$ cat src/rtl/pingpong_responder_if.sv
// Signal bundle between the HPS PIO side (master) and the ping-pong responder (slave).
// Toggle handshake: each level change on ping_in is one request; pong_out changing to match it is the answer.
interface pingpong_responder_if #(
   parameter int DELAY_W = 16,
   parameter int CNT_W   = 16
);
   logic               ping_in;
   logic               enable;
   logic [DELAY_W-1:0] delay_cycles;
   logic               clear_err;
   logic               pong_out;
   logic               busy;
   logic [CNT_W-1:0]   ping_count;
   logic               overrun;
   logic               link_alive;
   logic [1:0]         dbg_state;

   modport master (
      output ping_in, enable, delay_cycles, clear_err,
      input  pong_out, busy, ping_count, overrun, link_alive, dbg_state
   );

   modport slave (
      input  ping_in, enable, delay_cycles, clear_err,
      output pong_out, busy, ping_count, overrun, link_alive, dbg_state
   );
endinterface

$ cat src/rtl/pingpong_responder.sv
// FPGA end of the HPS ping-pong link: answers each ping_in toggle with a delayed
// pong_out toggle, counts answers, flags overlapping pings and tracks liveness.
module pingpong_responder #(
   parameter int DELAY_W = 16,
   parameter int CNT_W   = 16,
   parameter int TIMEOUT = 50000000
) (
   input logic                clk,
   input logic                reset,
   pingpong_responder_if.slave bus
);

   localparam int ICNT_W = (TIMEOUT > 1) ? $clog2(TIMEOUT) : 1;
   localparam logic [ICNT_W-1:0] ICNT_MAX = ICNT_W'(TIMEOUT - 1);

   typedef enum logic [1:0] {
      ST_IDLE    = 2'd0,
      ST_WAIT    = 2'd1,
      ST_RESPOND = 2'd2
   } state_t;

   state_t             state_q, state_d;
   logic               s1_q, s1_d;
   logic               s2_q, s2_d;
   logic               s3_q, s3_d;
   logic [DELAY_W-1:0] dcnt_q, dcnt_d;
   logic               pong_q, pong_d;
   logic [CNT_W-1:0]   cnt_q, cnt_d;
   logic               ovr_q, ovr_d;
   logic               alive_q, alive_d;
   logic [ICNT_W-1:0]  icnt_q, icnt_d;
   logic               ping_edge;

   always_comb begin
      s1_d      = bus.ping_in;
      s2_d      = s1_q;
      s3_d      = s2_q;
      ping_edge = s2_q ^ s3_q;

      state_d = state_q;
      dcnt_d  = dcnt_q;
      pong_d  = pong_q;
      cnt_d   = cnt_q;

      case (state_q)
         ST_IDLE: begin
            if (ping_edge && bus.enable) begin
               dcnt_d  = bus.delay_cycles;
               state_d = ST_WAIT;
            end
         end
         ST_WAIT: begin
            if (dcnt_q == '0) state_d = ST_RESPOND;
            else              dcnt_d  = dcnt_q - 1'b1;
         end
         ST_RESPOND: begin
            // Answer with the level present now, so a double toggle nets no change.
            pong_d  = s2_q;
            cnt_d   = cnt_q + 1'b1;
            state_d = ST_IDLE;
         end
         default: state_d = ST_IDLE;
      endcase

      ovr_d = ovr_q;
      if (bus.clear_err)                      ovr_d = 1'b0;
      if (ping_edge && (state_q != ST_IDLE))  ovr_d = 1'b1;

      alive_d = alive_q;
      icnt_d  = icnt_q;
      if (ping_edge) begin
         icnt_d  = '0;
         alive_d = 1'b1;
      end else if (icnt_q == ICNT_MAX) begin
         alive_d = 1'b0;
      end else begin
         icnt_d = icnt_q + 1'b1;
      end
   end

   always_ff @(posedge clk) begin
      if (reset) begin
         s1_q    <= 1'b0;
         s2_q    <= 1'b0;
         s3_q    <= 1'b0;
         state_q <= ST_IDLE;
         dcnt_q  <= '0;
         pong_q  <= 1'b0;
         cnt_q   <= '0;
         ovr_q   <= 1'b0;
         alive_q <= 1'b0;
         icnt_q  <= '0;
      end else begin
         s1_q    <= s1_d;
         s2_q    <= s2_d;
         s3_q    <= s3_d;
         state_q <= state_d;
         dcnt_q  <= dcnt_d;
         pong_q  <= pong_d;
         cnt_q   <= cnt_d;
         ovr_q   <= ovr_d;
         alive_q <= alive_d;
         icnt_q  <= icnt_d;
      end
   end

   assign bus.pong_out   = pong_q;
   assign bus.busy       = (state_q != ST_IDLE);
   assign bus.ping_count = cnt_q;
   assign bus.overrun    = ovr_q;
   assign bus.link_alive = alive_q;
   assign bus.dbg_state  = state_q;

endmodule

$ cat src/flat_wrapper.sv
// flat-port wrapper written by rule: the top's interface ports become plain ports
module pingpong_responder_flat 
#(
   parameter int DELAY_W = 16,
   parameter int CNT_W   = 16,
   parameter int TIMEOUT = 50000000
)
  (clk, reset, bus_ping_in, bus_enable, bus_delay_cycles, bus_clear_err, bus_pong_out, bus_busy, bus_ping_count, bus_overrun, bus_link_alive, bus_dbg_state);
  pingpong_responder_if #(.DELAY_W(DELAY_W), .CNT_W(CNT_W)) bus_i ();
  input logic clk;
  input logic reset;
  input wire logic [$bits(bus_i.ping_in)-1:0] bus_ping_in;
  input wire logic [$bits(bus_i.enable)-1:0] bus_enable;
  input wire logic [$bits(bus_i.delay_cycles)-1:0] bus_delay_cycles;
  input wire logic [$bits(bus_i.clear_err)-1:0] bus_clear_err;
  output wire logic [$bits(bus_i.pong_out)-1:0] bus_pong_out;
  output wire logic [$bits(bus_i.busy)-1:0] bus_busy;
  output wire logic [$bits(bus_i.ping_count)-1:0] bus_ping_count;
  output wire logic [$bits(bus_i.overrun)-1:0] bus_overrun;
  output wire logic [$bits(bus_i.link_alive)-1:0] bus_link_alive;
  output wire logic [$bits(bus_i.dbg_state)-1:0] bus_dbg_state;
  assign bus_i.ping_in = bus_ping_in;
  assign bus_i.enable = bus_enable;
  assign bus_i.delay_cycles = bus_delay_cycles;
  assign bus_i.clear_err = bus_clear_err;
  assign bus_pong_out = bus_i.pong_out;
  assign bus_busy = bus_i.busy;
  assign bus_ping_count = bus_i.ping_count;
  assign bus_overrun = bus_i.overrun;
  assign bus_link_alive = bus_i.link_alive;
  assign bus_dbg_state = bus_i.dbg_state;
  pingpong_responder #(.DELAY_W(DELAY_W), .CNT_W(CNT_W), .TIMEOUT(TIMEOUT)) u_core (.clk(clk), .reset(reset), .bus(bus_i));
endmodule
$ cat config.mk
export PLATFORM = asap7
export DESIGN_NAME = pingpong_responder_flat
export DESIGN_NICKNAME = d
export VERILOG_FILES = /design/src/rtl/pingpong_responder_if.sv /design/src/rtl/pingpong_responder.sv /design/src/flat_wrapper.sv
export SDC_FILE = /design/constraint.sdc
export NUM_CORES = 1
export LEC_CHECK = 0
export BUFFER_PORTS_ARGS = -buffer_cell BUFx4_ASAP7_75t_R
export CORE_MARGIN = 0.5
export CORE_UTILIZATION = 52
export CORNER = TC
export DETAILED_ROUTE_END_ITERATION = 7
export GPL_TIMING_DRIVEN = 0
export PLACE_DENSITY_LB_ADDON = 0.3
export SLEW_MARGIN = 30
export SYNTH_ARGS = -nofsm -noshare
export SYNTH_HDL_FRONTEND = slang
export SYNTH_SLANG_ARGS = --single-unit
$ cat constraint.sdc
# times in ps, capacitances in fF
create_clock -name clk -period 375 [get_ports clk]
set_clock_uncertainty 5 [all_clocks]
set_input_delay 56.25 -clock clk [delete_from_list [all_inputs] [get_ports clk]]
set_output_delay 56.25 -clock clk [all_outputs]
set_load 2 [all_outputs]
# ---- Yosys cells after proc, flatten, opt, wreduce, memory -nomap -nowiden
# Cells that the tools add are included.
dict set report totals {
  out_inout_bits 22
  register_bits 66
}
dict set report classes {
  n_eq_ne 6
  n_mux 10
  bitwise 1
  n_reduce_logical 11
  addsub 3
}
# op count
set op_table {}
lappend op_table {{16-bit two-way mux} 2}
lappend op_table {{16-bit case mux with 2 select lines} 1}
lappend op_table {{26-bit by 1-bit adder with 26-bit output (second input constant)} 1}
lappend op_table {{26-bit equality test (second input constant)} 1}
lappend op_table {{16-bit by 1-bit adder with 16-bit output (second input constant)} 1}
lappend op_table {{16-bit logical NOT} 1}
lappend op_table {{16-bit by 1-bit subtractor with 16-bit output (second input constant)} 1}
lappend op_table {{2-bit nonzero test} 4}
lappend op_table {{1-bit two-way mux} 4}
lappend op_table {{2-bit two-way mux} 2}
lappend op_table {{2-bit by 1-bit inequality test with 1-bit output (second input constant)} 2}
lappend op_table {{2-bit case mux with 2 select lines} 1}
lappend op_table {{3-bit AND reduction} 1}
lappend op_table {{2-bit by 1-bit equality test with 1-bit output (second input constant)} 1}
lappend op_table {{2-bit equality test (second input constant)} 1}
lappend op_table {{1-bit logical AND} 2}
lappend op_table {{2-bit logical NOT} 1}
lappend op_table {{2-bit inequality test (second input constant)} 1}
lappend op_table {{2-bit AND reduction} 1}
lappend op_table {{2-bit OR reduction} 1}
lappend op_table {{1-bit bitwise XOR} 1}

# ---- Logic depth before layout (Yosys ltp)
# Gate-level depths: netlist of run 1.
dict set report depth {
  ltp_word 4
  mapped_depth 7
  mapped_depth_nobuf 5
}

# ---- Worst setup path after synthesis of run 1
# No wires, ideal clock.
dict set report synth_path {
  path_type {reg2reg}
  startpoint {reg u_core.icnt_q[2]}
  endpoint {reg u_core.icnt_q[20]}
  path_slack_ps 61.2
  stages_incl_launch_ff 8
  arrival_ps 293.8
  synth_period_minus_slack_ps 313.8
  cell_sequence {DFFHQNx1 OR5x1 BUFx3 OR5x1 OR3x1 BUFx6f XOR2x2 AND2x4}
}
dict set report synth_between {
  elab_chain_len 1
  word_cells_on_any_way 2
}
# element line_no
set synth_lines {}
lappend synth_lines {{start, declared} pingpong_responder.sv:31} ;# logic [ICNT_W-1:0] icnt_q, icnt_d;
lappend synth_lines {{start signal, assigned} pingpong_responder.sv:103} ;# icnt_q <= icnt_d;
lappend synth_lines {{26-bit by 1-bit adder with 26-bit output / 26-bit equality test (equally long branches)} {pingpong_responder.sv:77, pingpong_responder.sv:74}}
# Several ways; a longest one is shown, not always the timed one.
# A chain may end at the register's enable or synchronous reset.

# ---- Worst setup path after layout of run 1
dict set report layout_path {
  startpoint {reg u_core.icnt_q[3]}
  endpoint {reg u_core.icnt_q[20]}
}
# Same word-level chain as after synthesis.

==> results of run 1 <==
## power groups by stage
stage               logic (mW)  registers, mW  clock network (mW)
floorplan               0.0554          0.229                   0
CTS                     0.0696          0.220               0.187
global route            0.0727          0.221               0.193
finish                  0.0700          0.220               0.185
detailed placement      0.0692          0.230                   0
global placement        0.0686          0.230                   0
## worst max-delay path by stage
stage	startpoint	end	slack [ps]	cells after the start
after floorplan	u_core.icnt_q[2]	u_core.icnt_q[20]	61	7
after global placement	u_core.icnt_q[3]	u_core.icnt_q[20]	49	7
after detailed placement	u_core.icnt_q[3]	u_core.icnt_q[20]	48	7
after CTS	u_core.icnt_q[3]	u_core.icnt_q[20]	41	7
after global routing	u_core.icnt_q[3]	u_core.icnt_q[20]	33	7
final	u_core.icnt_q[3]	u_core.icnt_q[20]	40	7
## sequential cells by signal, indices dropped and copies added, names as in the netlist
signal and cells:
u_core.bus.dbg_state 2, u_core.bus.link_alive 1, u_core.bus.overrun 1, u_core.bus.ping_count 16, u_core.bus.pong_out 1, u_core.dcnt_q 16, u_core.icnt_q 26, u_core.s1_q 1
u_core.s2_q 1, u_core.s3_q 1
## stage by stage
stage / area (um^2) / setup slack [ps] / util
floorplan: 48.0 / 61.2 / -
global placement: 54.4 / 49.4 / 0.602
detailed placement: 54.4 / 48.3 / 0.602
CTS: 56.5 / 41.2 / 0.626
global route: 56.6 / 33.2 / 0.627
finish: 56.6 / 39.7 / 0.627
## worst register-to-register path: stages, from the launching register on
cell	delay [ps]
DFFHQNx1	70
OR5x1	51
BUFx3	26
OR5x1	58
OR3x1	36
BUFx6f	23
XOR2x2	37
AND2x4	18
## cells in the mapped netlist, types with 8 or more instances
library cell,number,share of area
OR5x1,9,0.022
OR3x1,17,0.031
XNOR2x2,8,0.027
OR2x2,15,0.027
INVx1,33,0.030
AND2x2,21,0.038
NOR2x1,23,0.042
DFFHQNx1,66,0.40
BUFx2,15,0.023
AO21x1,20,0.036
AO32x1,14,0.034
AND3x1,38,0.069
OR4x1,11,0.023
OAI21x1,26,0.063
NAND2x1,23,0.042
## what timing repair did
item / 4_1_cts / 5_1_grt
endpoints found under the setup margin: 0 / 0
hold buffers: 0 / 1
hold endpoints to repair: 0 / 1
## kinds of logic after synthesis
kind of cell              count (synthesis)  synth area share
DFF                                      66             0.401
buffers and inverters                    52            0.0607
xor gates and xnor gates                 11            0.0367
and+or+nand+nor                         166             0.315
AOI/OAI and AO/OA                        80             0.187
## metal layers
| layer | GRT usage | routed length [um] | vias up |
|---|---|---|---|
| M1 | - | - | 1428 |
| M6 | 0 | 0 | 0 |
| M7 | 0 | 0 | - |
| M3 | 0.207 | 440 | 174 |
| M4 | 0.0320 | 59 | 37 |
| M5 | 0.0267 | 23 | 0 |
| M2 | 0.219 | 335 | 1875 |
## layout make-up
cell class / instances / area, um^2 / area share
plain buffers: 18 / 1.41 / 0.0250
clock inverters: 3 / 0.248 / 0.00438
well taps: 70 / 2.04 / 0.0361
clock buffers: 13 / 1.94 / 0.0343
flip-flops and latches: 66 / 19.2 / 0.340
repair buffers: 43 / 4.36 / 0.0770
multi-input cells: 257 / 25.9 / 0.457
inverters: 34 / 1.50 / 0.0265
==> flow_summary.json, run 1 <==
{
  "dr.pass1.iters": 4,
  "syn_area_um2": 48.0,
  "p_switching_mw": 0.124,
  "slowest_stage": "DFFHQNx1",
  "grt_pass1_wl_um": 1450,
  "antennaDiodeCount": 0,
  "core_um2": 90.3,
  "routedWlPerCell_um": 1.70,
  "clock-sinks": 66,
  "endpoint_kind": "flip-flop",
  "avgSynthCellArea_um2": 0.128,
  "timing_worst_slew_pin_value_ps": 61.5,
  "antenna_left": 0,
  "synth-seq-area-share": 0.401,
  "fmax_mhz": 2980,
  "crit_fanout": 10,
  "grt_max_degree": 13,
  "min_path_type": "in -> reg",
  "start_kind": "flip-flop",
  "core.rowCount": 35,
  "hold-worst-slack_ps": 19.1,
  "swShare": 0.262,
  "root_buffer": "BUFx2",
  "p_leak_nw": 54.9,
  "hpwl_um": 614,
  "htreeDepth": 3,
  "synth_warnings": 1,
  "final.setup.tns_ps": 0,
  "ys_ff_latch": 66,
  "layout_common_cells": "DFFHQNx1 (66), BUFx4 (42), AND3x1 (38), INVx1 (33), OAI21x1 (26)",
  "fin_crit_ps": 335,
  "outcome": "finished, final reports clean",
  "start_util": 0.532,
  "numPortBuffers": 42,
  "drc": 0,
  "crit_path_frequent_cell": "OR5x1",
  "insertion_delay_ps": 67,
  "p_int_mw": 0.350,
  "required_ps": 423,
  "cp.arrival_ps": 383,
  "slew_violations": 0,
  "power_mw": 0.475,
  "hold_viol": 0,
  "drive_above_1_share": 0.316,
  "finalCritPeriodShare": 0.894,
  "hold_depth": 3,
  "hold_end": "u_core.dcnt_q[0]",
  "drtIter0Drc": 84,
  "path_cells": "OR5x1 > BUFx3 > OR5x1 > OR3x1 > BUFx6f > XOR2x2 > AND2x4",
  "cts_resized": 0,
  "final_common_cell": "DFFHQNx1",
  "cp_num_buf_inv": 2,
  "place_congestion": 0.520,
  "die_h_um": 10.6,
  "fillCellCount": 469,
  "pin_count": 43,
  "synth_cells": 375,
  "dieWidth_um": 10.6,
  "slowest_delay_ps": 70,
  "ys.flop_type": "DFFHQNx1",
  "cts_setup_buffers": 0,
  "die-area_um2": 113,
  "grt_overflow": 0,
  "numCtsBuffers": 9,
  "crit_family": "simple AND/OR/NAND/NOR gates",
  "ff2ff_path_depth": 7,
  "cts_tree": "done",
  "vdd_drop_max_uv": 3840,
  "totalWireLength_um": 859,
  "grt_pass1_vias": 3420,
  "place_inst": 487,
  "cts_buffer_depth": 2,
  "hp-start": "bus_delay_cycles[0]",
  "setup_violations": 0,
  "final_cells": 504,
  "clk_pin_slew_ps": 36,
  "routed_via_density": 6.97,
  "track_usage": 0.0997,
  "area_delta_synth_final_pct": 17.9,
  "p_per_area_nw_per_um2": 8390,
  "combPwrFrac": 0.147,
  "maxCapViolations": 0,
  "max_slew_margin": 0.808,
  "synth_cell_types": 29,
  "rsz0062_at_grt": "no",
  "vias": 3514,
  "timing.rr.start": "u_core.icnt_q[3]",
  "regToRegEndpoint": "u_core.icnt_q[20]",
  "layout.nets": 450,
  "regToRegSetupSlack_ps": 40,
  "path_class": "reg -> reg",
  "async_flop_share": 0,
  "p_clk_frac": 0.389,
  "syn_nets": 396,
  "seq_power_share": 0.464
}
No activity file was read; power rests on OpenSTA's default activity.
==> run 2, diff against run 1 <==
- ABC_AREA: unset -> 1
- CORE_UTILIZATION: 52 -> 40
==> run 2 against run 1 <==
  * Wire length up 28%
  * Worst hold slack lost 3.8 ps
  * Utilization shrank 16 points
  * Total power rose by 2.6%
  * Critical path type unchanged
  * Largest power group unchanged
==> flow_summary.json, run 2 <==
{
  "largest_reg_flops": 26,
  "drtIter0Drc": 78,
  "path_class": "reg -> reg",
  "cp.arrival_ps": 356,
  "max_slew_margin": 0.744,
  "synth_compound_area_frac": 0.206,
  "cts_buffer_depth": 2,
  "clock-sinks": 66,
  "track_usage": 0.0795,
  "numCtsBuffers": 9,
  "root_buffer": "BUFx4",
  "die-area_um2": 180,
  "slew_violations": 0,
  "antennaDiodeCount": 0,
  "hold_viol": 0,
  "drive_above_1_share": 0.236,
  "syn_nets": 540,
  "cts_tree": "done",
  "ys_ff_latch": 66,
  "crit_start": "u_core.dcnt_q[3]",
  "htreeDepth": 3,
  "cts_resized": 0,
  "start_util": 0.410,
  "grt_overflow": 0,
  "vdd_drop_max_uv": 2530,
  "grt_pass1_vias": 4117,
  "core_um2": 150,
  "hold-worst-slack_ps": 15.3,
  "totalWireLength_um": 1100,
  "m3_length_um": 543,
  "core.rowCount": 45,
  "synthXorXnorAreaFrac": 0.0260,
  "rsz0062_at_grt": "no",
  "die_h_um": 13.4,
  "synthSimpleGateAreaFrac": 0.386,
  "synth_cell_types": 29,
  "vias": 4192,
  "dieWidth_um": 13.4,
  "fmax_mhz": 3220,
  "synth_comb_area_leader": "simple AND/OR/NAND/NOR gates",
  "yosys-top-cells-area": "DFFHQNx1 (31%), NAND2x1 (11%), NOR2x1 (9.7%)",
  "async_flop_share": 0,
  "antenna_left": 0,
  "setup_slack_ps": 64.4,
  "insertion_delay_ps": 64,
  "crit_fanout": 9,
  "timing_worst_slew_pin_value_ps": 81.8,
  "dr.pass1.iters": 3,
  "synth_fa_ha_area_frac": 0,
  "layout_common_cells": "NAND2x1 (74), NOR2x1 (68), INVx1 (66), DFFHQNx1 (66), BUFx4 (51)",
  "pin_count": 43,
  "numPortBuffers": 42,
  "cts_setup_buffers": 0,
  "m4_length_um": 59,
  "yosys-top-cells-count": "NAND2x1 (74), NOR2x1 (68), DFFHQNx1 (66), INVx1 (66), AOI21x1 (49)",
  "synth_top_area_frac": 0.312,
  "routed_via_density": 6.28,
  "placed_cell_area_um2": 68.5,
  "synth_warnings": 1,
  "final_common_cell": "NAND2x1",
  "maxCapViolations": 0,
  "yosys.area.top_type": "DFFHQNx1",
  "routedWlPerCell_um": 1.64,
  "outcome": "finished, final reports clean",
  "area_delta_synth_final_pct": 13.8,
  "wl_m2_um": 473,
  "endpoint_kind": "flip-flop",
  "hpwl_um": 847,
  "final.setup.tns_ps": 0,
  "ys.flop_type": "DFFHQNx1",
  "cts_hold_buf": 0,
  "min_path_type": "in -> reg",
  "synth_most_common_cell": "NAND2x1",
  "start_kind": "flip-flop",
  "top_register": "u_core.icnt_q",
  "dp_slack_ps": 61.2,
  "clk_pin_slew_ps": 21,
  "synth_cells": 519,
  "timing.rr.start": "u_core.dcnt_q[3]",
  "hp-start": "bus_ping_in",
  "avgSynthCellArea_um2": 0.119,
  "grt_max_degree": 12,
  "final_cells": 667,
  "setup_violations": 0,
  "syn_area_um2": 61.6,
  "p_per_area_nw_per_um2": 6950,
  "postLayoutCoreUtil": 0.467,
  "synth-seq-area-share": 0.312,
  "fin_crit_ps": 311,
  "design_area_um2": 70.1,
  "power_mw": 0.487,
  "grt_pass1_wl_um": 1830,
  "layout.nets": 593,
  "place_inst": 651,
  "drc": 0,
  "finalCritPeriodShare": 0.828,
  "place_congestion": 0.523,
  "p_leak_nw": 61.3,
  "required_ps": 421
}
==> run 2: power by group <==
part | total [mW] | switching (mW) | internal (mW)
Sequential | 0.226 | 0.00850 | 0.218
Combinational | 0.117 | 0.0721 | 0.0450
Clock | 0.144 | 0.0782 | 0.0658
Total | 0.487 | 0.159 | 0.329
==> run 2: final timing paths <==
check	end	slack, ps	cells after the start
hold / removal	u_core.s1_q	15	2
hold reg to reg	u_core.s2_q	41	1
setup reg to reg	u_core.dcnt_q[1]	64	8
setup / recovery	u_core.dcnt_q[1]	64	8
==> run 2: cells by family after synthesis <==
family / after synthesis
flops: 66
compound gates: 115
simple gates: 245
xor+xnor: 10
buf+inv: 83
==> run 2: per-layer routing <==
layer | track usage | vias up | part of all wire
M7 | 0 | - | 0
M6 | 0 | 0 | 0
M5 | 0.0186 | 0 | 0.018
M4 | 0.0277 | 29 | 0.054
M3 | 0.158 | 135 | 0.49
M2 | 0.182 | 2255 | 0.43
M1 | - | 1773 | -
==> run 2: area by class of cell <==
class	count	area, um^2
flip-flops and latches	66	19.2
fillers	816	80.1
repair buffers	42	4.29
clock inverters	4	0.292
inverters	70	3.13
well taps	90	2.62
plain buffers	13	1.14
multi-input cells	370	38.1
clock buffers	12	1.31
==> run 2: critical path, stage by stage, from the launching register on <==
cell and delay, ps:
DFFHQNx1 77, NAND2x2 27, NOR2x2 26, NAND2x2 25, NOR2x1 16, OAI21x1 41, INVx3 33, AND2x2 34
NOR2x2 10
==> run 3, diff against run 2 <==
- clock period: 375 -> 305 ps (I/O delays scaled with it)
==> run 3 against run 2 <==
  * Wire length rose by 0.64%
  * Clock power rose by 23%
  * Largest cell class unchanged
  * Worst hold slack got worse by 12 ps
==> flow_summary.json, run 3 (synthesized netlist as in run 2, its figures left out) <==
{
  "grt_max_degree": 12,
  "antennaDiodeCount": 0,
  "insertion_delay_ps": 63,
  "crit_family": "simple AND/OR/NAND/NOR gates",
  "outcome": "finished, final reports clean",
  "slowest_delay_ps": 78,
  "largest_reg_flops": 26,
  "slew_violations": 0,
  "slowest_stage": "DFFHQNx2",
  "p_per_area_nw_per_um2": 8520,
  "layout.nets": 602,
  "p_int_mw": 0.409,
  "dieWidth_um": 13.4,
  "seq_power_share": 0.459,
  "core_um2": 150,
  "min_path_type": "in -> reg",
  "root_buffer": "BUFx4",
  "antenna_left": 0,
  "routed_via_density": 6.28,
  "grt_pass1_wl_um": 1830,
  "die-area_um2": 180,
  "place_congestion": 0.523,
  "crit_fanout": 10,
  "pin_count": 43,
  "timing_worst_slew_pin_value_ps": 81.9,
  "fillCellCount": 817,
  "cp.arrival_ps": 341,
  "clock-sinks": 66,
  "start_kind": "flip-flop",
  "numCtsBuffers": 9,
  "p_leak_nw": 63.4,
  "required_ps": 349,
  "clk_pin_slew_ps": 21,
  "drive_above_1_share": 0.254,
  "start_util": 0.410,
  "setup_violations": 0,
  "rsz0062_at_grt": "yes",
  "drc": 0,
  "layout_common_cells": "NAND2x1 (74), NOR2x1 (67), INVx1 (66), DFFHQNx1 (63), BUFx4 (51)",
  "htreeDepth": 3,
  "p_switching_mw": 0.197,
  "core.rowCount": 45,
  "grt_pass1_vias": 4122,
  "track_usage": 0.0796,
  "hpwl_um": 847,
  "vias": 4242,
  "cts_buffer_depth": 2,
  "power_mw": 0.606,
  "fin_crit_ps": 297,
  "totalWireLength_um": 1100,
  "dr.pass1.iters": 3,
  "maxCapViolations": 0,
  "cp_num_buf_inv": 1,
  "endpoint_kind": "flip-flop",
  "cts_tree": "done",
  "drtIter0Drc": 64,
  "finalCritPeriodShare": 0.974,
  "p_clk_frac": 0.292,
  "numPortBuffers": 42,
  "vdd_drop_max_uv": 3190,
  "top_register": "u_core.icnt_q",
  "area_delta_synth_final_pct": 15.5,
  "grt_overflow": 0,
  "hold_viol": 0,
  "path_class": "reg -> reg",
  "die_h_um": 13.4,
  "combPwrFrac": 0.249,
  "max_slew_margin": 0.744,
  "cts_hold_buf": 0,
  "swShare": 0.325,
  "routedWlPerCell_um": 1.63,
  "hold-worst-slack_ps": 3.47,
  "path_cells": "NAND2x2 > NOR2x2 > NAND2x2 > NOR2x1 > OAI21x1 > BUFx6f > OAI21x1 > AOI21x1",
  "final_common_cell": "NAND2x1",
  "fmax_mhz": 3370
}
## run 3: cell type report
| type | count | area (um^2) | area share |
|---|---|---|---|
| plain buffers | 13 | 1.14 | 0.0160 |
| clock buffers | 12 | 1.31 | 0.0184 |
| clock inverters | 4 | 0.292 | 0.00410 |
| inverters | 70 | 3.13 | 0.0441 |
| multi-input cells | 370 | 38.2 | 0.536 |
| flip-flops and latches | 66 | 19.3 | 0.271 |
| well taps | 90 | 2.62 | 0.0369 |
| repair buffers | 51 | 5.19 | 0.0730 |
## run 3: per-stage QoR
step	instance area (um^2)	std cells	TNS, ps	setup WS (ps)	util
after floorplan	61.6	519	0	23.4	-
after global placement	68.5	651	-7.12	-7.12	0.456
after detailed placement	68.5	651	-8.83	-8.83	0.456
after CTS	70.2	668	0	0.953	0.468
after global routing	71.1	676	-0.581	-0.581	0.473
final	71.1	676	0	7.98	0.473
## run 3: routing by layer
| layer | wire, um | global-route usage | vias to the layer above |
|---|---|---|---|
| M1 | - | - | 1791 |
| M2 | 470 | 0.182 | 2282 |
| M3 | 551 | 0.158 | 139 |
| M4 | 63 | 0.0277 | 30 |
| M5 | 19 | 0.0186 | 0 |
| M6 | 0 | 0 | 0 |
| M7 | 0 | 0 | - |
## run 3: worst paths after layout
path                                           from          endpoint  slack, ps  cells after the start
worst max-delay path               u_core.dcnt_q[3]  u_core.dcnt_q[4]          8                      8
worst min-delay path            bus_delay_cycles[7]  u_core.dcnt_q[7]          3                      3
worst max register to register     u_core.dcnt_q[3]  u_core.dcnt_q[4]          8                      8
worst min register to register          u_core.s1_q       u_core.s2_q         40                      1
## run 3: what timing repair did
item	in CTS	in global routing
setup endpoints to repair	1	16
setup buffers	1	8
gates resized for setup	2	2
pin swaps	1	2
## run 3: power groups by stage
stage | Combinational [mW] | Sequential, mW | Clock [mW]
3_5_place_dp | 0.144 | 0.289 | 0
6_report | 0.151 | 0.278 | 0.177
2_1_floorplan | 0.122 | 0.288 | 0
5_1_grt | 0.158 | 0.279 | 0.188
4_1_cts | 0.145 | 0.278 | 0.181
3_3_place_gp | 0.143 | 0.289 | 0
## run 3: worst reg2reg max path, stage by stage (launching register included)
cell	delay, ps
DFFHQNx2	78
NAND2x2	24
NOR2x2	26
NAND2x2	27
NOR2x1	17
OAI21x1	39
BUFx6f	38
OAI21x1	17
AOI21x1	12
